**src/rtl/mips_defs.sv**
```systemverilog
// Shared MIPS pipeline definitions: exception codes, reset/handler vectors,
// legal instruction-memory window and the bubble instruction word.
package mips_defs;
  localparam logic [4:0]  EXC_NONE       = 5'd0;
  localparam logic [4:0]  EXC_ADEL       = 5'd4;
  localparam logic [31:0] RESET_PC_DEF   = 32'h0000_3000;
  localparam logic [31:0] EXC_ENTRY_DEF  = 32'h0000_4180;
  localparam logic [31:0] IM_LO_DEF      = 32'h0000_3000;
  localparam logic [31:0] IM_HI_DEF      = 32'h0000_6ffc;
  localparam logic [31:0] NOP            = 32'h0000_0000;
endpackage

```
**src/rtl/fetch_stage_if_id_reg.sv**
```systemverilog
// F/D pipeline latch.
//   load_en    : capture this cycle (low = hold)
//   bubble     : when loading, insert a NOP bubble whose PCn is bubble_pcn
//   op/pcn/delay/exc_i : normal fetch payload
//   *_o        : registered values to decode
// Synchronous active-high reset.
module if_id_reg
  import mips_defs::*;
#(
  parameter logic [31:0] RESET_PC = RESET_PC_DEF
) (
  input  logic        clk,
  input  logic        reset,
  input  logic        load_en,
  input  logic        bubble,
  input  logic [31:0] bubble_pcn,
  input  logic [31:0] op_i,
  input  logic [31:0] pcn_i,
  input  logic        delay_i,
  input  logic [4:0]  exc_i,
  output logic [31:0] op_o,
  output logic [31:0] pcn_o,
  output logic        delay_o,
  output logic [4:0]  exc_o
);
  logic [31:0] op_q, op_d, pcn_q, pcn_d;
  logic        delay_q, delay_d;
  logic [4:0]  exc_q, exc_d;

  always_comb begin
    op_d    = op_q;
    pcn_d   = pcn_q;
    delay_d = delay_q;
    exc_d   = exc_q;
    if (load_en) begin
      if (bubble) begin
        op_d    = NOP;
        pcn_d   = bubble_pcn;
        delay_d = 1'b0;
        exc_d   = EXC_NONE;
      end else begin
        op_d    = op_i;
        pcn_d   = pcn_i;
        delay_d = delay_i;
        exc_d   = exc_i;
      end
    end
  end

  always_ff @(posedge clk) begin
    if (reset) begin
      op_q    <= NOP;
      pcn_q   <= RESET_PC + 32'd4;
      delay_q <= 1'b0;
      exc_q   <= EXC_NONE;
    end else begin
      op_q    <= op_d;
      pcn_q   <= pcn_d;
      delay_q <= delay_d;
      exc_q   <= exc_d;
    end
  end

  assign op_o    = op_q;
  assign pcn_o   = pcn_q;
  assign delay_o = delay_q;
  assign exc_o   = exc_q;
endmodule

```
**src/rtl/fetch_stage.sv**
```systemverilog
// MIPS instruction-fetch stage: owns PC_F, drives instruction memory
// (zero-latency, combinational), and registers the F/D latch.
// Ports: clk/reset (sync, active-high); i_inst_addr/i_inst_rdata to IM;
// stall, req (CP0), br_take_D/br_target_D, eret_D/epc, is_jb_D redirects;
// OP_D_o, PCn_D_o, Delay_D_o, ExcCode_D_o to decode.
// Config macro FETCH_ADEL_EN: enables fetch address-error (AdEL) detection.
// Without it, every fetch is passed through with ExcCode 0.
module fetch_stage
  import mips_defs::*;
#(
  parameter logic [31:0] RESET_PC  = RESET_PC_DEF,
  parameter logic [31:0] EXC_ENTRY = EXC_ENTRY_DEF,
  parameter logic [31:0] IM_LO     = IM_LO_DEF,
  parameter logic [31:0] IM_HI     = IM_HI_DEF
) (
  input  logic        clk,
  input  logic        reset,
  output logic [31:0] i_inst_addr,
  input  logic [31:0] i_inst_rdata,
  input  logic        stall,
  input  logic        req,
  input  logic        br_take_D,
  input  logic [31:0] br_target_D,
  input  logic        eret_D,
  input  logic [31:0] epc,
  input  logic        is_jb_D,
  output logic [31:0] OP_D_o,
  output logic [31:0] PCn_D_o,
  output logic        Delay_D_o,
  output logic [4:0]  ExcCode_D_o
);
  logic [31:0] pc_q, pc_d, pc_plus4, op_f, bub_pcn;
  logic        adel, load_en, bubble;
  logic [4:0]  exc_f;

  assign pc_plus4    = pc_q + 32'd4;  // wraps modulo 2^32
  assign i_inst_addr = pc_q;

`ifdef FETCH_ADEL_EN
  assign adel = (pc_q[1:0] != 2'b00) || (pc_q < IM_LO) || (pc_q > IM_HI);
`else
  assign adel = 1'b0;
`endif

  assign op_f  = adel ? NOP : i_inst_rdata;
  assign exc_f = adel ? EXC_ADEL : EXC_NONE;

  // Redirect priority: req > stall > eret > branch > sequential.
  // Misaligned targets are loaded as-is; the error surfaces on fetch.
  always_comb begin
    pc_d = pc_plus4;
    if (req)            pc_d = EXC_ENTRY;
    else if (stall)     pc_d = pc_q;
    else if (eret_D)    pc_d = epc;
    else if (br_take_D) pc_d = br_target_D;
  end

  // req and eret discard the word in F; a bubble still carries a valid
  // PCn so an interrupt landing on it can recover the macroscopic PC.
  assign load_en = req | ~stall;
  assign bubble  = req | eret_D;
  assign bub_pcn = req ? (EXC_ENTRY + 32'd4) : (epc + 32'd4);

  always_ff @(posedge clk) begin
    if (reset) pc_q <= RESET_PC;
    else       pc_q <= pc_d;
  end

  if_id_reg #(.RESET_PC(RESET_PC)) u_if_id (
    .clk        (clk),
    .reset      (reset),
    .load_en    (load_en),
    .bubble     (bubble),
    .bubble_pcn (bub_pcn),
    .op_i       (op_f),
    .pcn_i      (pc_plus4),
    .delay_i    (is_jb_D),
    .exc_i      (exc_f),
    .op_o       (OP_D_o),
    .pcn_o      (PCn_D_o),
    .delay_o    (Delay_D_o),
    .exc_o      (ExcCode_D_o)
  );
endmodule
```
**config.mk**
```make
export PLATFORM = asap7
export DESIGN_NAME = fetch_stage
export DESIGN_NICKNAME = d
export VERILOG_FILES = /design/src/rtl/mips_defs.sv /design/src/rtl/fetch_stage_if_id_reg.sv /design/src/rtl/fetch_stage.sv
export SDC_FILE = /design/constraint.sdc
export NUM_CORES = 1
export LEC_CHECK = 0
export BUFFER_PORTS_ARGS = -buffer_cell BUFx4_ASAP7_75t_R
export CAP_MARGIN = 0
export CORE_MARGIN = 1.5
export CORE_UTILIZATION = 50
export CORNER = WC
export DETAILED_ROUTE_END_ITERATION = 10
export GPL_ROUTABILITY_DRIVEN = 0
export GPL_TIMING_DRIVEN = 0
export PLACE_DENSITY_LB_ADDON = 0.25
export SLEW_MARGIN = 20
export SYNTH_ARGS = -nofsm -noshare
export SYNTH_HDL_FRONTEND = slang
export SYNTH_HIERARCHICAL = 1
export SYNTH_MINIMUM_KEEP_SIZE = 0
export SYNTH_SLANG_ARGS = --single-unit
```
**constraint.sdc**
```tcl
# times in ps, capacitances in fF
create_clock -name clk -period 555 [get_ports clk]
set_input_delay 111 -clock clk [delete_from_list [all_inputs] [get_ports clk]]
set_output_delay 111 -clock clk [all_outputs]
set_load 2 [all_outputs]
```
### Word-level counts from Yosys, hierarchy flattened

Index checks and enable logic that the tools add are counted.

| word-level totals | value |
|---|---|
| memory bits (read-only) | 0 |
| output and inout bits | 102 |
| flip-flop bits (word level) | 97 |
| logic and storage cells | 20 |
| bits in writable memories | 0 |
| latch bits | 0 |
| bits of input ports | 103 |
| memories | 0 |

| cells by class | value |
|---|---|
| add/sub/neg operators | 2 |
| $lt $le $gt $ge | 0 |
| bitwise gates (word level) | 3 |
| muxes and demuxes | 8 |
| shift-type cells | 0 |
| equality and inequality tests | 1 |
| div/mod/pow operators | 0 |
| $mul | 0 |
| reduce and logical (&&, ||, !) cells | 1 |

Operators by type and width:

| cell | number |
|---|---|
| $mux 32 | 5 |
| $add 32x3->32 const B | 2 |
| $mux 15 | 2 |
| $ne 2x1->1 const B | 1 |
| $or 1x1->1 | 2 |
| $reduce_or 2->1 | 1 |
| $mux 1 | 1 |
| $not 1->1 | 1 |

### Depth between registers and ports, before layout

Gate-level depths: netlist of run 1.

| logic depth | value |
|---|---|
| depth after elaboration | 5 |
| gate-level depth with buffers | 11 |
| mapped depth without buffers | 8 |

### Modules after synthesis

The synthesis of run 1 kept the hierarchy.

By module, submodules not included:

| module | area an instance (µm²) | instances | sequential area each (µm²) | cells each |
|---|---|---|---|---|
| fetch_stage | 52.109 | 1 | 9.331 | 456 |
| if_id_reg | 49.689 | 1 | 20.412 | 418 |

### Least setup slack after synthesis of run 1

No wires, ideal clock.

| path | value |
|---|---|
| path type | input to register |
| from | in epc[2] |
| to | reg u_if_id.pcn_q[22], in the netlist u_if_id/pcn_o[22] |
| cell stages on the path | 10 |
| setup slack | -28.6 ps |
| data required time | 526.7 ps |
| data arrival time | 555.2 ps |
| path through | BUFx2 -> AND5x1 -> AND5x1 -> AND3x1 -> AND5x1 -> OA211x2 -> BUFx2 -> AND2x2 -> AO21x1 -> OA21x2 |

| between the ends | value |
|---|---|
| word-level cells in the longest chain between the ends | 3 |

Ends and longest elaborated chain:

| element | line | RTL |
|---|---|---|
| from (decl) | fetch_stage.sv:25 | `input logic [31:0] epc,` |
| $add 32x3->32 | fetch_stage.sv:62 | `assign bub_pcn = req ? (EXC_ENTRY + 32'd4) : (epc + 32'd4);` |
| $mux 32 | fetch_stage.sv:62 |  |
| via bub_pcn[22] | fetch_stage.sv:32 | `logic [31:0] pc_q, pc_d, pc_plus4, op_f, bub_pcn;` |
| $mux 32 | fetch_stage_if_id_reg.sv:36 | `if (bubble) begin` |
| to (signal assigned) | fetch_stage_if_id_reg.sv:53 | `pcn_q <= RESET_PC + 32'd4;` |
| to (signal assigned) | fetch_stage_if_id_reg.sv:58 | `pcn_q <= pcn_d;` |
| to (decl) | fetch_stage_if_id_reg.sv:26 | `logic [31:0] op_q, op_d, pcn_q, pcn_d;` |

The timed path passes the listed nets, and every way through them passes these cells.
A chain may end at the register's enable or synchronous reset.

### Worst setup path in the final report of run 1

| path | value |
|---|---|
| from | reg pc_q[2], in the netlist i_inst_addr[2] |
| to | reg u_if_id.pcn_q[25], in the netlist u_if_id/pcn_o[25] |

| between the ends | value |
|---|---|
| word-level cells in the longest chain between the ends | 2 |

Ends and longest elaborated chain:

| element | line | RTL |
|---|---|---|
| from (decl) | fetch_stage.sv:32 |  |
| from (signal assigned) | fetch_stage.sv:66 | `else pc_q <= pc_d;` |
| $add 32x3->32 | fetch_stage.sv:36 | `assign pc_plus4 = pc_q + 32'd4;` |
| via pc_plus4[25] | fetch_stage.sv:32 |  |
| $mux 32 | fetch_stage_if_id_reg.sv:36 |  |

The timed path passes the listed nets, and every way through them passes these cells.

==> results of run 1 <==
-- power breakdown --
part | switching [µW] | internal, µW
Sequential | 5.55 | 180
Clock | 60.9 | 41.5
Combinational | 49.4 | 64.0
-- through the flow --
stage	setup slack, ps	total power [µW]	util [%]
after floorplan	2.08	265	-
after global placement	-29.7	307	62.9
after detailed placement	-31.5	308	62.9
after CTS	24.3	404	64.0
after global routing	8.40	413	64.0
final	19.5	403	64.0
-- synth_stat cells, drive strengths merged --
cell type,number
AND2,67
AND3,64
AND4,10
AND5,6
AO21,55
AO22,4
AO221,23
AO32,1
AOI21,13
AOI211,1
AOI22,3
AOI221,9
BUF,82
DFFHQN,102
INV,122
NAND2,24
NOR2,46
NOR3,2
OA21,115
OA211,22
OA31,1
OAI21,9
OR2,11
OR3,28
OR4,14
OR5,4
TIELO,1
XNOR2,18
XOR2,17
-- sequential cells by signal (all words and copies together) (netlist names) --
signal / count
u_if_id/exc_o: 5
i_inst_addr: 32
u_if_id/delay_o: 1
u_if_id/op_o: 32
u_if_id/pcn_o: 32
-- worst paths after layout --
kind                                                  endpoint  depth (start not counted)                         start
worst max register to register  u_if_id/pcn_o[25]$_SDFFE_PP0P_                          7   i_inst_addr[2]$_SDFFE_PP0N_
worst min register to register    i_inst_addr[14]$_SDFFE_PP0P_                          1  i_inst_addr[14]$_SDFFE_PP0P_
worst min-delay path              i_inst_addr[14]$_SDFFE_PP0P_                          2                         reset
worst max-delay path            u_if_id/pcn_o[25]$_SDFFE_PP0P_                          7   i_inst_addr[2]$_SDFFE_PP0N_
-- routing by layer --
| layer | vias to the layer above | track usage [%] | part of all wire [%] |
|---|---|---|---|
| M1 | 3370 | - | - |
| M2 | 4325 | 25.1 | 38 |
| M3 | 634 | 20.6 | 45 |
| M4 | 113 | 2.92 | 13 |
| M5 | 0 | 3.00 | 3.6 |
| M6 | 0 | 0 | 0 |
| M7 | - | 0 | 0 |
-- critical path: stages, from the launching register on --
cell	delay, ps
DFFHQNx1	109
OR5x1	75
BUFx6f	37
OR4x1	80
OR5x2	103
XNOR2x2	50
AO21x1	27
OA21x2	30
-- layout make-up --
| type | count | share of cell area (%) |
|---|---|---|
| tie cells | 5 | 0.171 |
| inverters | 122 | 4.21 |
| flip-flops and latches | 102 | 23.2 |
| multi-input cells | 567 | 46.5 |
| plain buffers | 82 | 5.93 |
| well taps | 104 | 2.37 |
| clock buffers | 12 | 1.13 |
| clock inverters | 4 | 0.501 |
| repair buffers | 200 | 15.9 |
-- cell families after synthesis --
kind of cell / Yosys count / share of synthesized area, %
and+or+nand+nor: 276 / 24.6
AOI/OAI and AO/OA: 256 / 27.9
buffers and inverters: 204 / 12.7
DFF: 102 / 29.2
xor gates and xnor gates: 35 / 5.51
other: 1 / 0.0430
-- cells in the final DEF (no fill, tap or decap), drive strengths merged, types with 14 or more instances in the layout --
cell type | synthesis | routed
OA21 | 115 | 115
XOR2 | 17 | 17
INV | 122 | 125
DFFHQN | 102 | 102
AND3 | 64 | 64
AO221 | 23 | 23
NAND2 | 24 | 24
AND2 | 67 | 67
OR4 | 14 | 14
XNOR2 | 18 | 18
BUF | 82 | 294
OA211 | 22 | 22
NOR2 | 46 | 46
AO21 | 55 | 55
OR3 | 28 | 28
==> results.txt, run 1 <==
Outcome = complete, no violations
Slew headroom = 70.2%
Global Route Usage Sum = 10.6%
Clk_skew = 8.15 ps
TritonCTS clock tree = built
Main area contributors after synthesis = DFFHQNx1 29%, OA21x2 12%, AND2x2 5.8%
Core box area = 200 µm²
H-tree lvl count = 3
CTS buffer count = 9
Final Cycle Share = 96.5%
# fillers = 1163
Netlist cell types = 43
Routed len/inst = 2.25 µm
Hold Worst Slack = 50.8 ps
Flop-to-flop setup slack = 19 ps
Horiz. Die Dim = 17.3 µm
Number of synthesized register bits = 102
Unrepaired setup endpoints after global routing = no
Final wirelength = 2690 µm
Dpl cells = 1182
CP Max Fanout = 10
Remaining antenna violation count after routing = 0
Largest net degree at the start of global routing = 18
Layout cell share with drive strength beyond 1 = 51.4%
Crit path capture type = flip-flop
Diode count = 0
Area Growth Syn to Fin = 25.8%
Number of gates resized after CTS = 0
Finished Layout Cells = 1198
Startpoint types = flip-flop
First-pass GRT wire length = 4060 µm
Slew @ Worst Pin = 95.3 ps
Fin crit period = 536 ps
Synth Area per Inst = 0.116 µm²
Mapped Cells = 874
CP Data Arrival Time = 615 ps
Reg area = 29.7 µm²
Max IR drop VDD = 0.00152 V
Die footprint = 298 µm²
Footprint of the multi-input gates = 59.5 µm²
Setup CP Type = reg2reg
Data required, critical path = 634 ps
Max_cap viols = 0
Final #Nets = 1192
Synth warnings = 33
Routed vias = 8442
Vias in the first global route = 7613
Post-DR vias/cell = 7.05
Drc violations = 0
M4 Routed Length = 352 µm
Sequential area share after synthesis = 29.2%
Fin. Hold Viols = 0
Leak pwr = 1.82 µW
Final HPWL DP = 2200 µm
Drt pass-1 iters = 4
Pwr dens = 3150 mW/mm²
Fin area = 128 µm²
CTS Hold Bufs = 0
Setup Fix Bufs, Post-CTS = 0
M3 WL post-DR = 1220 µm
Yosys top cell by area = DFFHQNx1
Dpl cell area = 126 µm²
Routed M2 length = 1020 µm
Synth top area share = 29.2%
Global route overflow = 0
Port Buffers = 200
Clock transition at the registers of the reported paths = 48 ps
Die Y-Extent = 17.3 µm
Fmax = 1870 MHz
Clock Path Buffers = 2
Fin Setup TNS = 0 ps
I/O pin count = 205
Clk sinks = 102
Clk root buf = BUFx4
FP Rows = 52
Max-slew violation count = 0
Synthesized cell area = 102 µm²
Skew-Pair Late Insertion Delay = 100 ps
DR iter-0 viols = 197
Count of final setup violators = 0
Starting density of the core = 50.9%
Hold Path Class = in2reg
No activity file was read; power rests on OpenSTA's default activity.
==> inputs of run 2 (changes only) <==
- CORE_UTILIZATION: 50 -> 49
- SYNTH_HIERARCHICAL: 1 -> default
- SYNTH_MINIMUM_KEEP_SIZE: 0 -> default
==> results.txt, run 2 <==
Outcome = complete, no violations
Clk sinks = 97
Main area contributors after synthesis = DFFHQNx1 31%, BUFx2 7.2%, OA211x2 5.7%
Drc violations = 0
Clk_skew = 8.06 ps
Die footprint = 275 µm²
Synth top cells by count = 109 x INVx1, 97 x DFFHQNx1, 89 x BUFx2
Final Cycle Share = 97.6%
Layout cell share with drive strength beyond 1 = 50.9%
Dpl cell area = 113 µm²
Largest net degree at the start of global routing = 16
Vias in the first global route = 7010
Slew headroom = 55.3%
Asr flop ratio synth = 0%
Crit path buf inv count = 4
Sequential area share after synthesis = 31.3%
Dpl cells = 1047
Cell with the most instances after synthesis = INVx1
Max stage delay on crit path = 100 ps
Final wirelength = 2730 µm
Final HPWL DP = 2120 µm
Setup CP Type = reg2reg
CP Max Fanout = 10
Startpoint types = flip-flop
Unrepaired setup endpoints after global routing = no
Slew @ Worst Pin = 143 ps
Core box area = 179 µm²
Diode count = 0
Mapped Cells = 749
Setup slack after layout = 13.5 ps
Die Y-Extent = 16.6 µm
Hold Path Class = in2reg
Commonest non-fill, non-tap cell in the layout = BUFx4
Number of synthesized register bits = 97
Horiz. Die Dim = 16.6 µm
Fmax = 1850 MHz
Prevailing post-synth register cell = DFFHQNx1
Global route overflow = 0
Fin area = 117 µm²
Leak pwr = 1.63 µW
Skew-Pair Late Insertion Delay = 99 ps
Crit path capture type = flip-flop
FP Rows = 49
I/O pin count = 205
Max IR drop VDD = 0.00154 V
Routed len/inst = 2.53 µm
H-tree lvl count = 3
Max-slew violation count = 0
Area Growth Syn to Fin = 29.1%
First-pass GRT wire length = 4020 µm
Total power = 387 µW
Synth top area share = 31.3%
Yosys top cell by area = DFFHQNx1
Fin crit period = 542 ps
Final #Nets = 1079
Synth warnings = 1
Finished Layout Cells = 1078
Clock Path Buffers = 2
Routed vias = 8093
Port Buffers = 196
CP Data Arrival Time = 645 ps
Slowest cell on the critical path = DFFHQNx1
Drt pass-1 iters = 4
Most frequent cells in the layout = 205 x BUFx4, 109 x INVx1, 104 x BUFx2, 97 x DFFHQNx1, 48 x AND2x2
Global Route Usage Sum = 11.6%
Synth Area per Inst = 0.120 µm²
Max_cap viols = 0
Remaining antenna violation count after routing = 0
Synthesized cell area = 90.3 µm²
Clock transition at the registers of the reported paths = 44 ps
TritonCTS clock tree = built
Worst path cell trace = OR5x1 > BUFx6f > OR3x1 > BUFx6f > OR2x2 > BUFx4f > OR3x1 > AO32x1 > OA211x2 > BUFx3
Pre-CTS setup slack = -29.4 ps
Netlist cell types = 35
CTS buffer count = 9
Starting density of the core = 50.3%
Data required, critical path = 658 ps
Post-DR vias/cell = 7.51
Pwr dens = 3320 mW/mm²
DR iter-0 viols = 179
Fin. Hold Viols = 0
Critical path's top delay family = simple AND/OR/NAND/NOR gates
Count of final setup violators = 0
Clk root buf = BUFx4
run 2: cell count changes in the layout (fill, tap and decap cells not counted), sizes merged, moves of 19 or more:
cell,previous run,this run
AND2,67,48
AND3,64,16
AO21,55,36
AO32,1,41
BUF,294,322
NOR2,46,17
OA21,115,18
OA211,22,44
run 2: cell type report:
cell class | instances | area [µm²]
fill | 1017 | 62.8
multi-input combinational | 445 | 49.7
sequential | 97 | 28.3
timing repair buffer | 212 | 21.2
buffer | 97 | 7.45
inverter | 109 | 4.77
tap | 98 | 2.86
clock buffer | 13 | 1.88
tie | 5 | 0.219
clock inverter | 2 | 0.175
run 2: layer usage:
layer,vias up,GRT usage [%],routed length [µm]
M1,3029,-,-
M2,4248,27.5,1020
M3,719,21.9,1230
M4,97,4.46,396
M5,0,2.66,85
M6,0,0,0
M7,-,0,0
run 2: path summary, 6_finish.rpt:
path	from	to	slack, ps	cells past startpoint
worst max-delay path	i_inst_addr[5]$_SDFFE_PP0N_	u_if_id.pcn_o[31]$_SDFFE_PP0P_	13	10
worst min-delay path	br_target_D[29]	i_inst_addr[29]$_SDFFE_PP0N_	55	3
worst max register to register	i_inst_addr[5]$_SDFFE_PP0N_	u_if_id.pcn_o[31]$_SDFFE_PP0P_	13	10
worst min register to register	u_if_id.pcn_o[18]$_SDFFE_PP0P_	u_if_id.pcn_o[18]$_SDFFE_PP0P_	86	1
run 2: through the flow:
stage,hold WS [ps],setup TNS [ps],util [%]
floorplan,82.3,0,-
global placement,85.9,-119,63.2
detailed placement,87.1,-122,63.2
CTS,53.4,0,64.6
global route,52.7,0,65.0
finish,54.7,0,65.0
run 2: what timing repair did:
item | CTS | global route
hold buffers | 0 | 0
pin swaps | 2 | 0
setup buffers | 8 | 8
endpoints found under the hold margin | 0 | 0
endpoints found under the setup margin | 7 | 6
gates resized for setup | 0 | 1
run 2: worst register-to-register path, stage by stage (launching register included):
cell	delay [ps]
DFFHQNx1	100
OR5x1	72
BUFx6f	33
OR3x1	47
BUFx6f	37
OR2x2	41
BUFx4f	35
OR3x1	50
AO32x1	52
OA211x2	52
BUFx3	28
run 2: cell families (layout without fill, tap and decap cells):
logic type	Yosys count	after routing	share of synthesized area, %
other cells	1	5	0.0485
buf+inv	206	433	13.5
simple gates	195	195	19.6
xor+xnor	48	48	8.63
flops	97	97	31.3
compound gates	202	202	26.9
run 2: report_power, final:
| group | total (µW) | switching [µW] | internal, µW |
|---|---|---|---|
| clock network | 109 | 56.1 | 53.0 |
| registers | 174 | 3.66 | 170 |
| logic | 104 | 46.5 | 55.9 |
| total | 387 | 106 | 279 |
